<file path="config.mk">
export PLATFORM = ihp-sg13g2
export DESIGN_NAME = jtkicker_romslot_flat
export DESIGN_NICKNAME = d
export VERILOG_FILES = /design/src/rtl/jtkicker_romslot_if.sv /design/src/rtl/jtkicker_romslot.sv /design/src/flat_wrapper.sv
export SDC_FILE = /design/constraint.sdc
export NUM_CORES = 1
export LEC_CHECK = 0
export ABC_CLOCK_PERIOD_IN_PS = 1810
export BUFFER_PORTS_ARGS = -buffer_cell sg13g2_buf_2
export CAP_MARGIN = 40
export CORE_MARGIN = 18
export CORE_UTILIZATION = 35
export DETAILED_ROUTE_END_ITERATION = 10
export PLACE_DENSITY = 0.58
export SETUP_SLACK_MARGIN = 0.5
export SKIP_LAST_GASP = 1
export SLEW_MARGIN = 30
export SYNTH_ARGS = -nofsm -noshare
export SYNTH_HDL_FRONTEND = slang
export SYNTH_SLANG_ARGS = --single-unit
</file>
<file path="constraint.sdc">
create_clock -name clk -period 1.81 [get_ports clk]
set_clock_uncertainty 0.1 [all_clocks]
set_input_delay 0.543 -clock clk [delete_from_list [all_inputs] [get_ports clk]]
set_output_delay 0.543 -clock clk [all_outputs]
set_load 0.05 [all_outputs]
</file>
<file path="src/rtl/jtkicker_romslot_if.sv">
// ROM request / SDRAM fetch bus of the single-word ROM slot cache.
// The slave modport is the slot's view; the master modport is its environment.
interface jtkicker_romslot_if #(
    parameter int AW = 13
);
    logic          rom_cs;
    logic [AW-1:0] rom_addr;
    logic [7:0]    rom_data;
    logic          rom_ok;
    logic          inval;
    logic [21:0]   sdram_addr;
    logic          sdram_req;
    logic          sdram_ack;
    logic          sdram_dst;
    logic [15:0]   sdram_din;

    modport slave (
        input  rom_cs, rom_addr, inval, sdram_ack, sdram_dst, sdram_din,
        output rom_data, rom_ok, sdram_addr, sdram_req
    );

    modport master (
        output rom_cs, rom_addr, inval, sdram_ack, sdram_dst, sdram_din,
        input  rom_data, rom_ok, sdram_addr, sdram_req
    );
endinterface

</file>
<file path="src/rtl/jtkicker_romslot.sv">
// One-word ROM cache in front of the SDRAM: zero-latency hits, miss fetch via req/ack/dst.
//   state | meaning
//   IDLE  | serving hits, waiting for a cs miss
//   REQ   | sdram_req high, waiting for ack
//   WAIT  | request accepted, waiting for the data strobe
module jtkicker_romslot #(
    parameter int          AW     = 13,
    parameter logic [21:0] OFFSET = 22'd0
) (
    input logic               clk,
    input logic               rst_n,
    jtkicker_romslot_if.slave bus
);
    typedef enum logic [1:0] {
        ST_IDLE,
        ST_REQ,
        ST_WAIT
    } state_t;

    state_t        r_state;
    state_t        w_state_nxt;
    logic [15:0]   r_data;
    logic [AW-2:0] r_tag;
    logic [AW-2:0] r_tag_pend;
    logic          r_valid;
    logic [21:0]   r_sdram_addr;
    logic [AW-2:0] w_word;
    logic          w_hit;
    logic          w_start;
    logic          w_fill;

    assign w_word = bus.rom_addr[AW-1:1];
    assign w_hit  = r_valid && (r_tag == w_word);

    // inval gates rom_ok directly so the first inval cycle cannot report a stale hit
    assign bus.rom_ok     = bus.rom_cs && w_hit && !bus.inval;
    assign bus.rom_data   = bus.rom_addr[0] ? r_data[15:8] : r_data[7:0];
    assign bus.sdram_req  = (r_state == ST_REQ);
    assign bus.sdram_addr = r_sdram_addr;

    always_comb begin
        w_state_nxt = r_state;
        w_start     = 1'b0;
        w_fill      = 1'b0;
        case (r_state)
            ST_IDLE: begin
                if (bus.rom_cs && !w_hit && !bus.inval) begin
                    w_start     = 1'b1;
                    w_state_nxt = ST_REQ;
                end
            end
            ST_REQ: begin
                if (bus.sdram_ack) w_state_nxt = ST_WAIT;
            end
            ST_WAIT: begin
                if (bus.sdram_dst) begin
                    w_fill      = 1'b1;
                    w_state_nxt = ST_IDLE;
                end
            end
            default: w_state_nxt = ST_IDLE;
        endcase
    end

    always_ff @(posedge clk or negedge rst_n) begin
        if (!rst_n) r_state <= ST_IDLE;
        else        r_state <= w_state_nxt;
    end

    always_ff @(posedge clk or negedge rst_n) begin
        if (!rst_n) begin
            r_sdram_addr <= OFFSET;
            r_tag_pend   <= '0;
            r_data       <= '0;
            r_tag        <= '0;
            r_valid      <= 1'b0;
        end else begin
            if (w_start) begin
                r_sdram_addr <= OFFSET + 22'(w_word);
                r_tag_pend   <= w_word;
            end
            // data and tag still load under inval; only the valid bit is suppressed
            if (w_fill) begin
                r_data <= bus.sdram_din;
                r_tag  <= r_tag_pend;
            end
            if (bus.inval)   r_valid <= 1'b0;
            else if (w_fill) r_valid <= 1'b1;
        end
    end
endmodule

</file>
<file path="src/flat_wrapper.sv">
// flat-port wrapper written by rule: the top's interface ports become plain ports
module jtkicker_romslot_flat 
#(
    parameter int          AW     = 13,
    parameter logic [21:0] OFFSET = 22'd0
)
  (clk, rst_n, bus_rom_cs, bus_rom_addr, bus_inval, bus_sdram_ack, bus_sdram_dst, bus_sdram_din, bus_rom_data, bus_rom_ok, bus_sdram_addr, bus_sdram_req);
  jtkicker_romslot_if #(.AW(AW)) bus_i ();
  input logic clk;
  input logic rst_n;
  input wire logic [$bits(bus_i.rom_cs)-1:0] bus_rom_cs;
  input wire logic [$bits(bus_i.rom_addr)-1:0] bus_rom_addr;
  input wire logic [$bits(bus_i.inval)-1:0] bus_inval;
  input wire logic [$bits(bus_i.sdram_ack)-1:0] bus_sdram_ack;
  input wire logic [$bits(bus_i.sdram_dst)-1:0] bus_sdram_dst;
  input wire logic [$bits(bus_i.sdram_din)-1:0] bus_sdram_din;
  output wire logic [$bits(bus_i.rom_data)-1:0] bus_rom_data;
  output wire logic [$bits(bus_i.rom_ok)-1:0] bus_rom_ok;
  output wire logic [$bits(bus_i.sdram_addr)-1:0] bus_sdram_addr;
  output wire logic [$bits(bus_i.sdram_req)-1:0] bus_sdram_req;
  assign bus_i.rom_cs = bus_rom_cs;
  assign bus_i.rom_addr = bus_rom_addr;
  assign bus_i.inval = bus_inval;
  assign bus_i.sdram_ack = bus_sdram_ack;
  assign bus_i.sdram_dst = bus_sdram_dst;
  assign bus_i.sdram_din = bus_sdram_din;
  assign bus_rom_data = bus_i.rom_data;
  assign bus_rom_ok = bus_i.rom_ok;
  assign bus_sdram_addr = bus_i.sdram_addr;
  assign bus_sdram_req = bus_i.sdram_req;
  jtkicker_romslot #(.AW(AW), .OFFSET(OFFSET)) u_core (.clk(clk), .rst_n(rst_n), .bus(bus_i));
endmodule
</file>
Word-level counts from Yosys, hierarchy flattened
Index checks and enable logic that the tools add are counted.

Register bits: 43. Bits in latches: 0. Bits in writable memories: 0. Bits in read-only memories: 0. Bits of input ports: 35. Output and inout port bits: 32. Logic and storage cells: 32. Memories kept: 0.

Add/subtract/negate cells: 0. Multipliers: 0. Div/mod/pow operators: 0. $lt $le $gt $ge: 0. Eq/ne operators: 6. Shift-type cells: 0. Multiplexer cells: 11. Bitwise operators: 0. Reductions and logical operators: 10.

Operators with widths (count): == test 12 bit (1); two-way mux 8 bit (1); two-way mux 1 bit (6); two-way mux 2 bit (3); case mux 2 bit (3 select lines) (1); logical AND 1 bit (5); inequality test 2 bit, second input constant (2); AND reduction 3 bit (1); == test 2 x 1 -> 1 bit, second input constant (1); == test 2 bit, second input constant (1); zero test 1 bit (2); zero test 2 bit (1); inequality test 2 x 1 -> 1 bit, second input constant (1); nonzero test 2 bit (1).

Depth between registers and ports, before layout
Gate-level depths: netlist of the first run.

Depth after elaboration: 7. Depth in mapped cells: 7. Depth with buffers taken out: 5.

Least setup slack after synthesis of the first run
OpenSTA, ideal clock, no wires.

Path kind: input -> output. Start point: input port bus_rom_addr[3]. End point: output port bus_rom_ok. Arrival: 1.280 ns. Required time: 1.167 ns. Slack: -0.113 ns. Stages on the path: 4. Buffers on the path: 0. Path through: xor2_1 > nor4_1 > nand4_1 > nor2_1.

Cells in the longest elaborated chain, start to end: 4.

RTL lines: start: declaration (line flat_wrapper.sv:12) `input wire logic [$bits(bus_i.rom_addr)-1:0] bus_rom_addr;`; == test 12 bit (line jtkicker_romslot.sv:33) `assign w_hit = r_valid && (r_tag == w_word);`; logical AND 1 bit (line jtkicker_romslot.sv:33); logical AND 1 bit (2 in a row) (line jtkicker_romslot.sv:36) `assign bus.rom_ok = bus.rom_cs && w_hit && !bus.inval;`; end: declaration (line flat_wrapper.sv:18) `output wire logic [$bits(bus_i.rom_ok)-1:0] bus_rom_ok;`.

No other way between the ends.

Final worst setup path of the first run
Start point: input port bus_rom_addr[1]. End point: register u_core.r_tag_pend[9].

Cells in the longest elaborated chain, start to end: 7.

RTL lines: == test 12 bit (line jtkicker_romslot.sv:33); logical AND 1 bit (line jtkicker_romslot.sv:33); zero test 1 bit (line jtkicker_romslot.sv:47) `if (bus.rom_cs && !w_hit && !bus.inval) begin`; logical AND 1 bit (2 in a row) (line jtkicker_romslot.sv:47); two-way mux 1 bit (line jtkicker_romslot.sv:47); two-way mux 1 bit (line jtkicker_romslot.sv:45) `case (r_state)`; end signal: assignment (line jtkicker_romslot.sv:80) `r_tag_pend <= w_word;`; end: declaration (line jtkicker_romslot.sv:24) `logic [AW-2:0] r_tag_pend;`.

No other way between the ends. A chain may end at the register's enable or synchronous reset.

==> results of run 1 <==
synthesized netlist by cell type:
master,number,area share
inv_1,1,0.0016
dfrbpq_1,43,0.60
nor3_1,2,0.0052
nand2b_1,4,0.010
a21oi_1,1,0.0026
nand2_1,1,0.0021
o21ai_1,1,0.0026
nor2_1,2,0.0042
nand4_1,1,0.0031
buf_16,1,0.013
nand3b_1,1,0.0036
tielo,1,0.0021
buf_1,14,0.029
and2_1,1,0.0026
nor4_1,2,0.0062
nor2b_1,1,0.0026
mux2_1,48,0.25
buf_4,1,0.0042
xor2_1,12,0.050
cell families (layout without fill, tap and decap cells):
group,after synthesis,after routing,synth area share
simple gates,15,15,0.0401
flops,43,43,0.605
buf+inv,17,107,0.0479
other cells,1,10,0.00208
mux,48,48,0.250
compound gates,2,2,0.00521
xor+xnor,12,12,0.0500
registers in the layout, indices dropped and copies added (netlist names):
| signal | flops |
|---|---|
| u_core.r_tag | 12 |
| u_core.r_data | 16 |
| u_core.r_valid | 1 |
| u_core.r_tag_pend | 12 |
| u_core.r_state | 2 |
placed cells by master, fill, tap and decap left out, drive strengths merged:
master  count
a21oi       1
and2        1
buf       101
dfrbpq     43
inv         6
mux2       48
nand2       1
nand2b      4
nand3b      1
nand4       1
nor2        2
nor2b       1
nor3        2
nor4        2
o21ai       1
tielo      10
xor2       12
power by group:
group,internal [mW],switching [mW],total [mW]
Sequential,1.84,0.159,2.00
Combinational,0.611,0.570,1.18
Clock,0.191,0.210,0.401
routing by layer:
| metal | up-vias | global-route usage | part of all wire |
|---|---|---|---|
| Metal5 | - | 0 | 0 |
| Metal4 | 0 | 0 | 0.0022 |
| Metal3 | 4 | 0.0806 | 0.44 |
| Metal2 | 571 | 0.134 | 0.56 |
| Metal1 | 691 | - | - |
repair_timing:
action                                  CTS  global route
endpoints found under the hold margin     0             0
setup buffers                            11             1
gates resized for setup                  33             4
endpoints found under the setup margin   23            23
pin swaps                                 2             2
final timing paths:
path	end	cells after the start
max in group asynchronous	u_core.r_data[1]	3
min reg2reg	u_core.r_valid	2
max	u_core.r_tag_pend[9]	15
max reg2reg	u_core.r_tag_pend[9]	14
min in group asynchronous	u_core.r_tag_pend[9]	1
min	u_core.r_valid	2
worst max-delay path: stages:
cell and delay [ns]:
buf_8 0.06, xor2_1 0.10, nor4_2 0.17, nand4_1 0.19
buf_1 0.11, buf_1 0.06, buf_2 0.07, buf_1 0.07
buf_1 0.07, buf_2 0.07, buf_1 0.06, buf_1 0.06
and2_2 0.11, buf_2 0.09, mux2_1 0.13
final cells by class:
class | instances | area share
Sequential cell | 43 | 0.452
Multi-Input combinational cell | 77 | 0.265
Timing Repair Buffer | 92 | 0.232
Clock buffer | 9 | 0.0280
Tie cell | 10 | 0.0156
Clock inverter | 5 | 0.00584
Inverter | 1 | 0.00117
==> impl_summary.log, run 1 <==
INFO  metric synth_warnings = 1
INFO  metric worstReg2RegStart = u_core.r_tag[8]
INFO  metric synth.avg_cell_area = 25.2 um2
INFO  metric synthToLayoutAreaGrowth = 33.8%
INFO  metric wire_length_the_detailed_router_placed_on_metal2 = 3.74 mm
INFO  metric design_power_total = 3.58 mW
INFO  metric finalCriticalPeriod = 1.96 ns
INFO  metric ctsHoldBuffers = 0
INFO  metric routedWlPerCell = ~28 um
INFO  metric netlist_area = 3480 um2
INFO  metric clkLatencyLatePin = 0.22 ns
INFO  metric ff2ff_setup_slack = 0.01 ns
INFO  metric coreArea = 9770 um2
INFO  metric finalNonFillerCells = 237
INFO  metric well_tap_count = 0
INFO  metric regArea = between 2000 and 2500 um2
INFO  metric detailed_place.area = 4110 um2
INFO  metric setup-tns-final = -1.99 ns
INFO  metric numCtsBuffers = 9
INFO  metric initial_antenna_violation_count = 0
INFO  metric routed_vias = ~1,300
INFO  metric multiInputGateArea = 1240 um2
INFO  metric clock_tree_from_tritoncts = done
INFO  metric grt_max_degree = 9
INFO  metric gp_congestion = 0.515
INFO  metric first_pass_iters = 3
INFO  metric ir_drop_worst_vdd = about 8.5 mV
INFO  metric cts_htree_levels = 3
INFO  metric cts_sinks = 43
INFO  metric ys_seq_elements = 43
INFO  metric holdCritPathClass = reg -> reg
INFO  metric grt_first_pass_wirelength = just over 10 mm
INFO  metric cellPowerDensity = between 700 and 800 nW/um2
INFO  metric fanout_violations = 0
INFO  metric worst-endpoint-arrival = 1.97 ns
INFO  metric route.detailed.drc = 0
INFO  metric floorplan.die_area = 18,400 um2
INFO  metric max-clock-path-buffers = 2
INFO  metric rsz0062_at_grt = yes
INFO  metric postLayoutSetupSlackWorst = -0.155 ns
INFO  metric io_pins = 67
INFO  metric initial_utilization = 0.357
INFO  metric die_x = 136 um
INFO  metric synthCells = 138
INFO  metric vias_per_instance = 5.34
INFO  metric finalCritPeriodShare = 1.09
INFO  metric synth.distinct_cells = 19
INFO  metric wl_metal3 = roughly 3.0 mm
INFO  metric chipHeight = around 140 um
INFO  metric clk_pin_slew_worst_paths = 0.04 ns
INFO  metric final_nets = 269
INFO  metric fillerInstances = 560
INFO  metric clock_tree.root_cell = buf_4
INFO  metric leakagePower = 356 nW
INFO  metric max_cap_violations = 0
INFO  metric cp_data_required_time = 1.82 ns
INFO  metric final_number_of_max_transition_violations = 0
INFO  metric worst_setup_path_start_kind = primary input
INFO  metric slew-limit-headroom = 0.907
INFO  metric timing.critical_path.to_type = flip-flop
INFO  metric first_global_vias = between 1,000 and 1,500
INFO  metric metal4_length = 15 um
INFO  metric globalRouteTotalUtil = 0.0522
INFO  metric drt_iter0_drc = 42
INFO  metric synth-seq-area-share = 0.605
INFO  metric fin_area = 4660 um2
INFO  metric globalRoute.totalOverflow = 0
INFO  metric status = complete, but fails checks
INFO  metric drt_wl_total = 6.71 mm
INFO  metric floorplan.rows = 26
INFO  metric post-place-cells = 211
INFO  metric tightestPinTransition = roughly 0.23 ns
INFO  metric final_count_of_hold_timing_violations = 0
INFO  metric drtAntennaViolNets = 0
INFO  metric final_util = 0.477
INFO  metric pre_cts_worst_setup_slack = -0.167 ns
INFO  metric worst_hold_startpoint = u_core.r_valid
INFO  metric setup.worst_path.class = in -> reg
INFO  metric setup_viol = 14
INFO  metric io_buffer_count = 56
INFO  metric finalHoldWorstSlack = 0.210 ns
INFO  metric crit_start = bus_rom_addr[1]
INFO  metric fmaxAchievable = 509 MHz
INFO  metric hpwlAfterDp = about 5.2 mm
INFO  metric insertedDiodeCount = 0
INFO  metric drive_above_1_share = 0.359
INFO  metric critical_path.max_fanout = 3
INFO  metric failed_checks = setup timing
No activity file was read; power rests on OpenSTA's default activity.
==> run 2, diff against run 1 <==
--- a/config.mk
+++ b/config.mk
@@ -12,6 +12,7 @@
 export CORE_UTILIZATION = 35
 export DETAILED_ROUTE_END_ITERATION = 10
 export PLACE_DENSITY = 0.58
+export RECOVER_POWER = 50
 export SETUP_SLACK_MARGIN = 0.5
 export SKIP_LAST_GASP = 1
 export SLEW_MARGIN = 30
==> impl_summary.log, run 2 (synthesis results as in run 1) <==
INFO  metric design_power_total = 3.58 mW
INFO  metric final_nets = between 200 and 300
INFO  metric drtAntennaViolNets = 0
INFO  metric io_pins = 67
INFO  metric regMostFlops = u_core.r_data
INFO  metric critical_path.max_fanout = 3
INFO  metric clkLatencyLatePin = 0.22 ns
INFO  metric finalNonFillerCells = 237
INFO  metric wire_length_the_detailed_router_placed_on_metal2 = approximately 3.7 mm
INFO  metric floorplan.rows = 26
INFO  metric coreArea = 9770 um2
INFO  metric routedWlPerCell = 28.3 um
INFO  metric globalRoute.totalOverflow = 0
INFO  metric globalRouteTotalUtil = 0.0522
INFO  metric crit_path_cell_trace = buf_8 -> xor2_1 -> nor4_2 -> nand4_1 -> buf_1 -> buf_1 -> buf_2 -> buf_1 -> buf_1 -> buf_2 -> buf_1 -> buf_1 -> and2_2 -> buf_2 -> mux2_1
INFO  metric post-place-cells = 211
INFO  metric timing.critical_path.mode_cell = buf_1
INFO  metric largest_register_ff_count = 16
INFO  metric clk_pin_slew_worst_paths = 0.04 ns
INFO  metric chipHeight = 136 um
INFO  metric initial_antenna_violation_count = 0
INFO  metric path_buf_inv = 10
INFO  metric grt_max_degree = 9
INFO  metric first_global_vias = 1,462
INFO  metric switchingPower = 0.937 mW
INFO  metric layout_commonest_cell = buf_2
INFO  metric failed_checks = setup timing
INFO  metric clock_tree_from_tritoncts = done
INFO  metric well_tap_count = 0
INFO  metric hpwlAfterDp = 5.21 mm
INFO  metric fillerInstances = ~560
INFO  metric numCtsBuffers = 9
INFO  metric metal4_length = 66 um
INFO  metric fin_area = around 4700 um2
INFO  metric status = complete, but fails checks
INFO  metric fmaxAchievable = 508 MHz
INFO  metric netSwitchingFraction = 0.262
INFO  metric die_x = 136 um
INFO  metric fanout_violations = 0
INFO  metric grt_first_pass_wirelength = 10.2 mm
INFO  metric timing.critical_path.to_type = flip-flop
INFO  metric synthToLayoutAreaGrowth = 33.5%
INFO  metric cts_sinks = 43
INFO  metric tightestPinTransition = between 0.2 and 0.25 ns
INFO  metric wl_metal3 = 2.96 mm
INFO  metric vias_per_instance = 5.40
INFO  metric setup_viol = 14
INFO  metric cts_htree_levels = 3
INFO  metric ir_drop_worst_vdd = 8.53 mV
INFO  metric worst_setup_path_start_kind = primary input
INFO  metric cellPowerDensity = just under 800 nW/um2
INFO  metric initial_utilization = 0.357
INFO  metric holdCritPathClass = reg -> reg
INFO  metric floorplan.die_area = 18,400 um2
INFO  metric clock_tree.root_cell = buf_4
INFO  metric gp_congestion = 0.515
INFO  metric drt_iter0_drc = 43
INFO  metric io_buffer_count = 56
INFO  metric clockPowerShare = 0.112
INFO  metric finalCritPeriodShare = 1.09
INFO  metric drt_wl_total = 6.71 mm
INFO  metric finalHoldWorstSlack = 0.206 ns
INFO  metric reg_top3 = u_core.r_data: 16 flops, u_core.r_tag: 12 flops, u_core.r_tag_pend: 12 flops
INFO  metric detailed_place.area = 4110 um2
INFO  metric critical_path.slowest_cell = nand4_1
INFO  metric final_count_of_hold_timing_violations = 0
INFO  metric cp_data_required_time = 1.82 ns
INFO  metric rsz0062_at_grt = yes
INFO  metric leakagePower = 356 nW
INFO  metric max-clock-path-buffers = 2
INFO  metric layout.cells.most_common_list = buf_2, dfrbpq_1, mux2_1
INFO  metric slew-limit-headroom = 0.907
INFO  metric first_pass_iters = 4
INFO  metric power.sequential.fraction = 0.558
INFO  metric cp_slowest_stage_delay = 0.19 ns
INFO  metric final_util = 0.476
INFO  metric cellInternalPower = 2.64 mW
INFO  metric insertedDiodeCount = 0
INFO  metric max_cap_violations = 0
INFO  metric drive_above_1_share = 0.338
INFO  metric worst-endpoint-arrival = 1.97 ns
INFO  metric finalCriticalPeriod = 1.97 ns
INFO  metric route.detailed.drc = 0
INFO  metric final_number_of_max_transition_violations = 0
INFO  metric top_cell_family_by_delay_on_the_critical_path = buffers and inverters
INFO  metric setup.worst_path.class = in -> reg
INFO  metric power.share.combinational = 0.329
INFO  metric postLayoutSetupSlackWorst = -0.158 ns
INFO  metric routed_vias = 1,280
==> run 2: cell count changes in the layout (fill, tap and decap cells not counted) <==
| cell | before | now |
|---|---|---|
| buf_1 | 29 | 33 |
| buf_2 | 47 | 43 |
| nor2b_1 | 0 | 1 |
| nor2b_2 | 1 | 0 |
==> run 2: path summary, 6_finish.rpt <==
kind                                   endpoint  depth (start not counted)            start  slack [ns]
setup reg to reg           u_core.r_tag_pend[9]                         14  u_core.r_tag[2]        0.01
setup / recovery           u_core.r_tag_pend[9]                         15  bus_rom_addr[1]       -0.16
hold / removal                   u_core.r_valid                          2   u_core.r_valid        0.21
min in group asynchronous  u_core.r_tag_pend[9]                          1            rst_n        0.50
max in group asynchronous       u_core.r_tag[3]                          3            rst_n        0.61
hold reg to reg                  u_core.r_valid                          2   u_core.r_valid        0.21
==> run 2: power by group through the flow <==
stage	clock (mW)	combinational, mW	sequential, mW
2_1_floorplan	0	0.607	2.13
3_3_place_gp	0	0.992	2.00
3_5_place_dp	0	1.00	2.01
4_1_cts	0.414	1.19	2.00
5_1_grt	0.453	1.25	2.03
6_report	0.402	1.18	2.00
==> run 2: through the flow <==
step	setup slack (ns)	TNS (ns)
6_report	-0.158	-2.00
5_1_grt	-0.262	-3.34
4_1_cts	-0.0944	-0.825
3_5_place_dp	-0.167	-0.167
3_3_place_gp	-0.173	-0.173
2_1_floorplan	0.00845	0
==> run 2: per-layer routing <==
layer / up-vias / part of all wire / track usage
Metal5: - / 0 / 0
Metal4: 0 / 0.0098 / 0
Metal3: 11 / 0.44 / 0.0806
Metal2: 578 / 0.55 / 0.134
Metal1: 691 / - / -
==> run 2: final cells by class <==
| class | instances | area [um2] | share of cell area |
|---|---|---|---|
| Sequential cell | 43 | 2110 | 0.453 |
| Multi-Input combinational cell | 77 | 1230 | 0.265 |
| Timing Repair Buffer | 92 | 1070 | 0.231 |
| Clock buffer | 9 | 131 | 0.0281 |
| Tie cell | 10 | 72.6 | 0.0156 |
| Clock inverter | 5 | 27.2 | 0.00585 |
| Inverter | 1 | 5.44 | 0.00117 |
==> run 2: what timing repair did <==
item / CTS / global route
pin swaps: 2 / 2
gates resized for setup: 33 / 4
cloned: 0 / 0
hold buffers: 0 / 0
setup buffers: 11 / 1
endpoints found under the setup margin: 23 / 23
==> run 2: worst min-delay path, cell delays in order (launching register included) <==
cell and delay [ns]:
dfrbpq_1 0.17, inv_1 0.05, a21oi_1 0.06
==> run 3, diff against run 2 <==
--- a/config.mk
+++ b/config.mk
@@ -5,13 +5,15 @@
 export SDC_FILE = /design/constraint.sdc
 export NUM_CORES = 1
 export LEC_CHECK = 0
+export ABC_AREA = 1
 export ABC_CLOCK_PERIOD_IN_PS = 1810
 export BUFFER_PORTS_ARGS = -buffer_cell sg13g2_buf_2
 export CAP_MARGIN = 40
 export CORE_MARGIN = 18
 export CORE_UTILIZATION = 35
+export CTS_CLUSTER_SIZE = 4
 export DETAILED_ROUTE_END_ITERATION = 10
-export PLACE_DENSITY = 0.58
+export PLACE_DENSITY = 0.57
 export RECOVER_POWER = 50
 export SETUP_SLACK_MARGIN = 0.5
 export SKIP_LAST_GASP = 1
==> impl_summary.log, run 3 <==
INFO  metric synthCells = around 210
INFO  metric yosys_most_used_dff = dfrbpq_1
INFO  metric clockPowerShare = 0.113
INFO  metric power.share.combinational = 0.339
INFO  metric clock_tree.root_cell = buf_4
INFO  metric synth.most_common_cell = dfrbpq_1
INFO  metric netSwitchingFraction = 0.278
INFO  metric drt_iter0_drc = 51
INFO  metric switchingPower = roughly 1.0 mW
INFO  metric timing.critical_path.to_type = output pin
INFO  metric cts_sinks = 43
INFO  metric routedWlPerCell = 23.1 um
INFO  metric setup_viol = 0
INFO  metric power.sequential.fraction = 0.548
INFO  metric final_count_of_hold_timing_violations = 0
INFO  metric post-synth-top-area-cell = dfrbpq_1
INFO  metric path_buf_inv = 2
INFO  metric worst_hold_startpoint = u_core.r_data[5]
INFO  metric routed_vias = 1,566
INFO  metric crit_path_cell_trace = buf_8 -> xnor2_1 -> nand3_1 -> nor2_2 -> nand2_2 -> nor2_2 -> buf_8
INFO  metric synth_area_leaders = dfrbpq_1, mux2_1, nand2_2, nand2_1, nand3_1
INFO  metric route.detailed.drc = 0
INFO  metric die_x = 141 um
INFO  metric status = finished clean
INFO  metric initial_utilization = 0.362
INFO  metric hpwlAfterDp = 5.58 mm
INFO  metric drive_above_1_share = 0.469
INFO  metric finalNonFillerCells = approximately 310
INFO  metric design_power_total = 3.58 mW
INFO  metric numCtsBuffers = 9
INFO  metric grt_max_degree = 9
INFO  metric rsz0062_at_grt = yes
INFO  metric synth.distinct_cells = 24
INFO  metric ir_drop_worst_vdd = 9.15 mV
INFO  metric cellInternalPower = about 2.6 mW
INFO  metric synthToLayoutAreaGrowth = 36.4%
INFO  metric synth_warnings = 1
INFO  metric leakagePower = between 300 and 400 nW
INFO  metric holdCritPathClass = reg -> reg
INFO  metric synth-seq-area-share = 0.546
INFO  metric globalRoute.totalOverflow = 0
INFO  metric globalRouteTotalUtil = 0.0514
INFO  metric crit_start = bus_rom_addr[5]
INFO  metric worst_setup_path_start_kind = primary input
INFO  metric finalCritPeriodShare = 0.973
INFO  metric insertedDiodeCount = 0
INFO  metric layout_commonest_cell = nand2_2
INFO  metric drtAntennaViolNets = 0
INFO  metric synthTopCellsByCount = dfrbpq_1, nand2_2, mux2_1
INFO  metric post-place-cells = 284
INFO  metric first_global_vias = about 1,700
INFO  metric gp_congestion = between 0.4 and 0.5
INFO  metric tightestPinTransition = 0.228 ns
INFO  metric max_cap_violations = 0
INFO  metric cp_slowest_stage_delay = 0.13 ns
INFO  metric final_nets = 343
INFO  metric synth.top_cell.area_share = 0.546
INFO  metric initial_antenna_violation_count = 0
INFO  metric clk_pin_slew_worst_paths = 0.04 ns
INFO  metric cellPowerDensity = about 680 nW/um2
INFO  metric top_cell_family_by_delay_on_the_critical_path = simple AND/OR/NAND/NOR gates
INFO  metric first_pass_iters = 3
INFO  metric io_pins = 67
INFO  metric layout.cells.most_common_list = nand2_2, dfrbpq_1, buf_1
INFO  metric io_buffer_count = 56
INFO  metric fmaxAchievable = 568 MHz
INFO  metric largest_register_ff_count = 16
INFO  metric clock_tree_from_tritoncts = done
INFO  metric setup.worst_path.class = in -> out
INFO  metric floorplan.rows = 27
INFO  metric finalCriticalPeriod = 1.76 ns
INFO  metric fin_area = ~5300 um2
INFO  metric vias_per_instance = 5.04
INFO  metric slew-limit-headroom = 0.909
INFO  metric fillerInstances = 617
INFO  metric coreArea = around 11,000 um2
INFO  metric synth.avg_cell_area = 18.3 um2
INFO  metric cp_data_required_time = roughly 1.2 ns
INFO  metric worstReg2RegStart = u_core.r_tag[6]
INFO  metric clkLatencyLatePin = 0.23 ns
INFO  metric critical_path.max_fanout = 2
INFO  metric detailed_place.area = 4510 um2
INFO  metric well_tap_count = 0
INFO  metric reg_top3 = u_core.r_data: 16 flops, u_core.r_tag: 12 flops, u_core.r_tag_pend: 12 flops
INFO  metric cts_htree_levels = 3
INFO  metric drt_wl_total = approximately 7.2 mm
INFO  metric chipHeight = 141 um
INFO  metric netlist_area = 3860 um2
INFO  metric regMostFlops = u_core.r_data
INFO  metric final_number_of_max_transition_violations = 0
INFO  metric fanout_violations = 0
INFO  metric ys_seq_elements = 43
INFO  metric max-clock-path-buffers = 2
INFO  metric critical_path.slowest_cell = nand3_1
INFO  metric grt_first_pass_wirelength = 11.0 mm
INFO  metric setup-tns-final = 0 ns
INFO  metric floorplan.die_area = 19,900 um2
INFO  metric worst-endpoint-arrival = 1.12 ns
INFO  metric final_util = 0.493
run 3: cell count changes after synthesis, sizes merged, moves of 11 or more:
| cell | previous run | this run |
|---|---|---|
| inv | 1 | 16 |
| mux2 | 48 | 25 |
| nand2 | 1 | 49 |
| nand3 | 0 | 14 |
| nor2 | 2 | 19 |
| xor2 | 12 | 1 |
run 3: kinds of logic after synthesis:
family / after synthesis / synth area share
other: 1 / 0.00188
flip-flops: 43 / 0.546
XOR/XNOR: 3 / 0.0113
AO/OA/AOI/OAI: 15 / 0.0352
AND/OR/NAND/NOR: 90 / 0.218
multiplexers: 25 / 0.117
buffers and inverters: 34 / 0.0710
run 3: layer usage:
metal   up-vias  GRT usage  wire, um
Metal1      893          -         -
Metal2      669      0.127      3870
Metal3        4     0.0834      3300
Metal4        0          0        15
Metal5        -          0         0
run 3: repair_timing:
| item | 4_1_cts | 5_1_grt |
|---|---|---|
| setup endpoints to repair | 22 | 29 |
| setup buffers | 8 | 5 |
| pin swaps | 14 | 7 |
| gates resized for setup | 49 | 18 |
| hold buffers | 0 | 0 |
run 3: area by class of cell:
class                      instances  area, um2  area share
clock buffer                       9        131      0.0248
clock inverter                     5       27.2     0.00517
inverter                          16        120      0.0227
multi-input combinational        133       1550       0.294
sequential                        43       2110       0.401
tie                               10       72.6      0.0138
timing repair buffer              95       1260       0.239
run 3: final timing paths:
kind,end,slack (ns),depth (start not counted)
setup reg to reg,u_core.r_tag_pend[5],0.29,17
hold / removal,u_core.r_data[5],0.20,2
hold reg to reg,u_core.r_data[5],0.20,2
setup / recovery,bus_rom_ok,0.05,7
max in group asynchronous,u_core.r_tag_pend[5],0.60,3
min in group asynchronous,u_core.r_tag_pend[11],0.52,1
run 3: metrics by stage:
| step | hold slack (ns) | worst slack (ns) |
|---|---|---|
| 2_1_floorplan | 0.171 | -0.00503 |
| 3_3_place_gp | 0.179 | -0.0326 |
| 3_5_place_dp | 0.185 | -0.0349 |
| 4_1_cts | 0.198 | 0.0251 |
| 5_1_grt | 0.215 | 0.00291 |
| 6_report | 0.197 | 0.0494 |
run 3: power by group through the flow:
| stage | combinational [mW] | clock (mW) | sequential (mW) |
|---|---|---|---|
| 3_3_place_gp | 1.02 | 0 | 1.97 |
| 2_1_floorplan | 0.637 | 0 | 2.09 |
| 6_report | 1.22 | 0.404 | 1.96 |
| 5_1_grt | 1.31 | 0.454 | 2.00 |
| 3_5_place_dp | 1.03 | 0 | 1.98 |
| 4_1_cts | 1.20 | 0.416 | 1.96 |
run 3: worst min-delay path, delay by kind of cell, from the launching register on:
| kind | cells | cell delay (ns) |
|---|---|---|
| flops | 1 | 0.17 |
| compound gates | 1 | 0.06 |
| buf+inv | 1 | 0.04 |
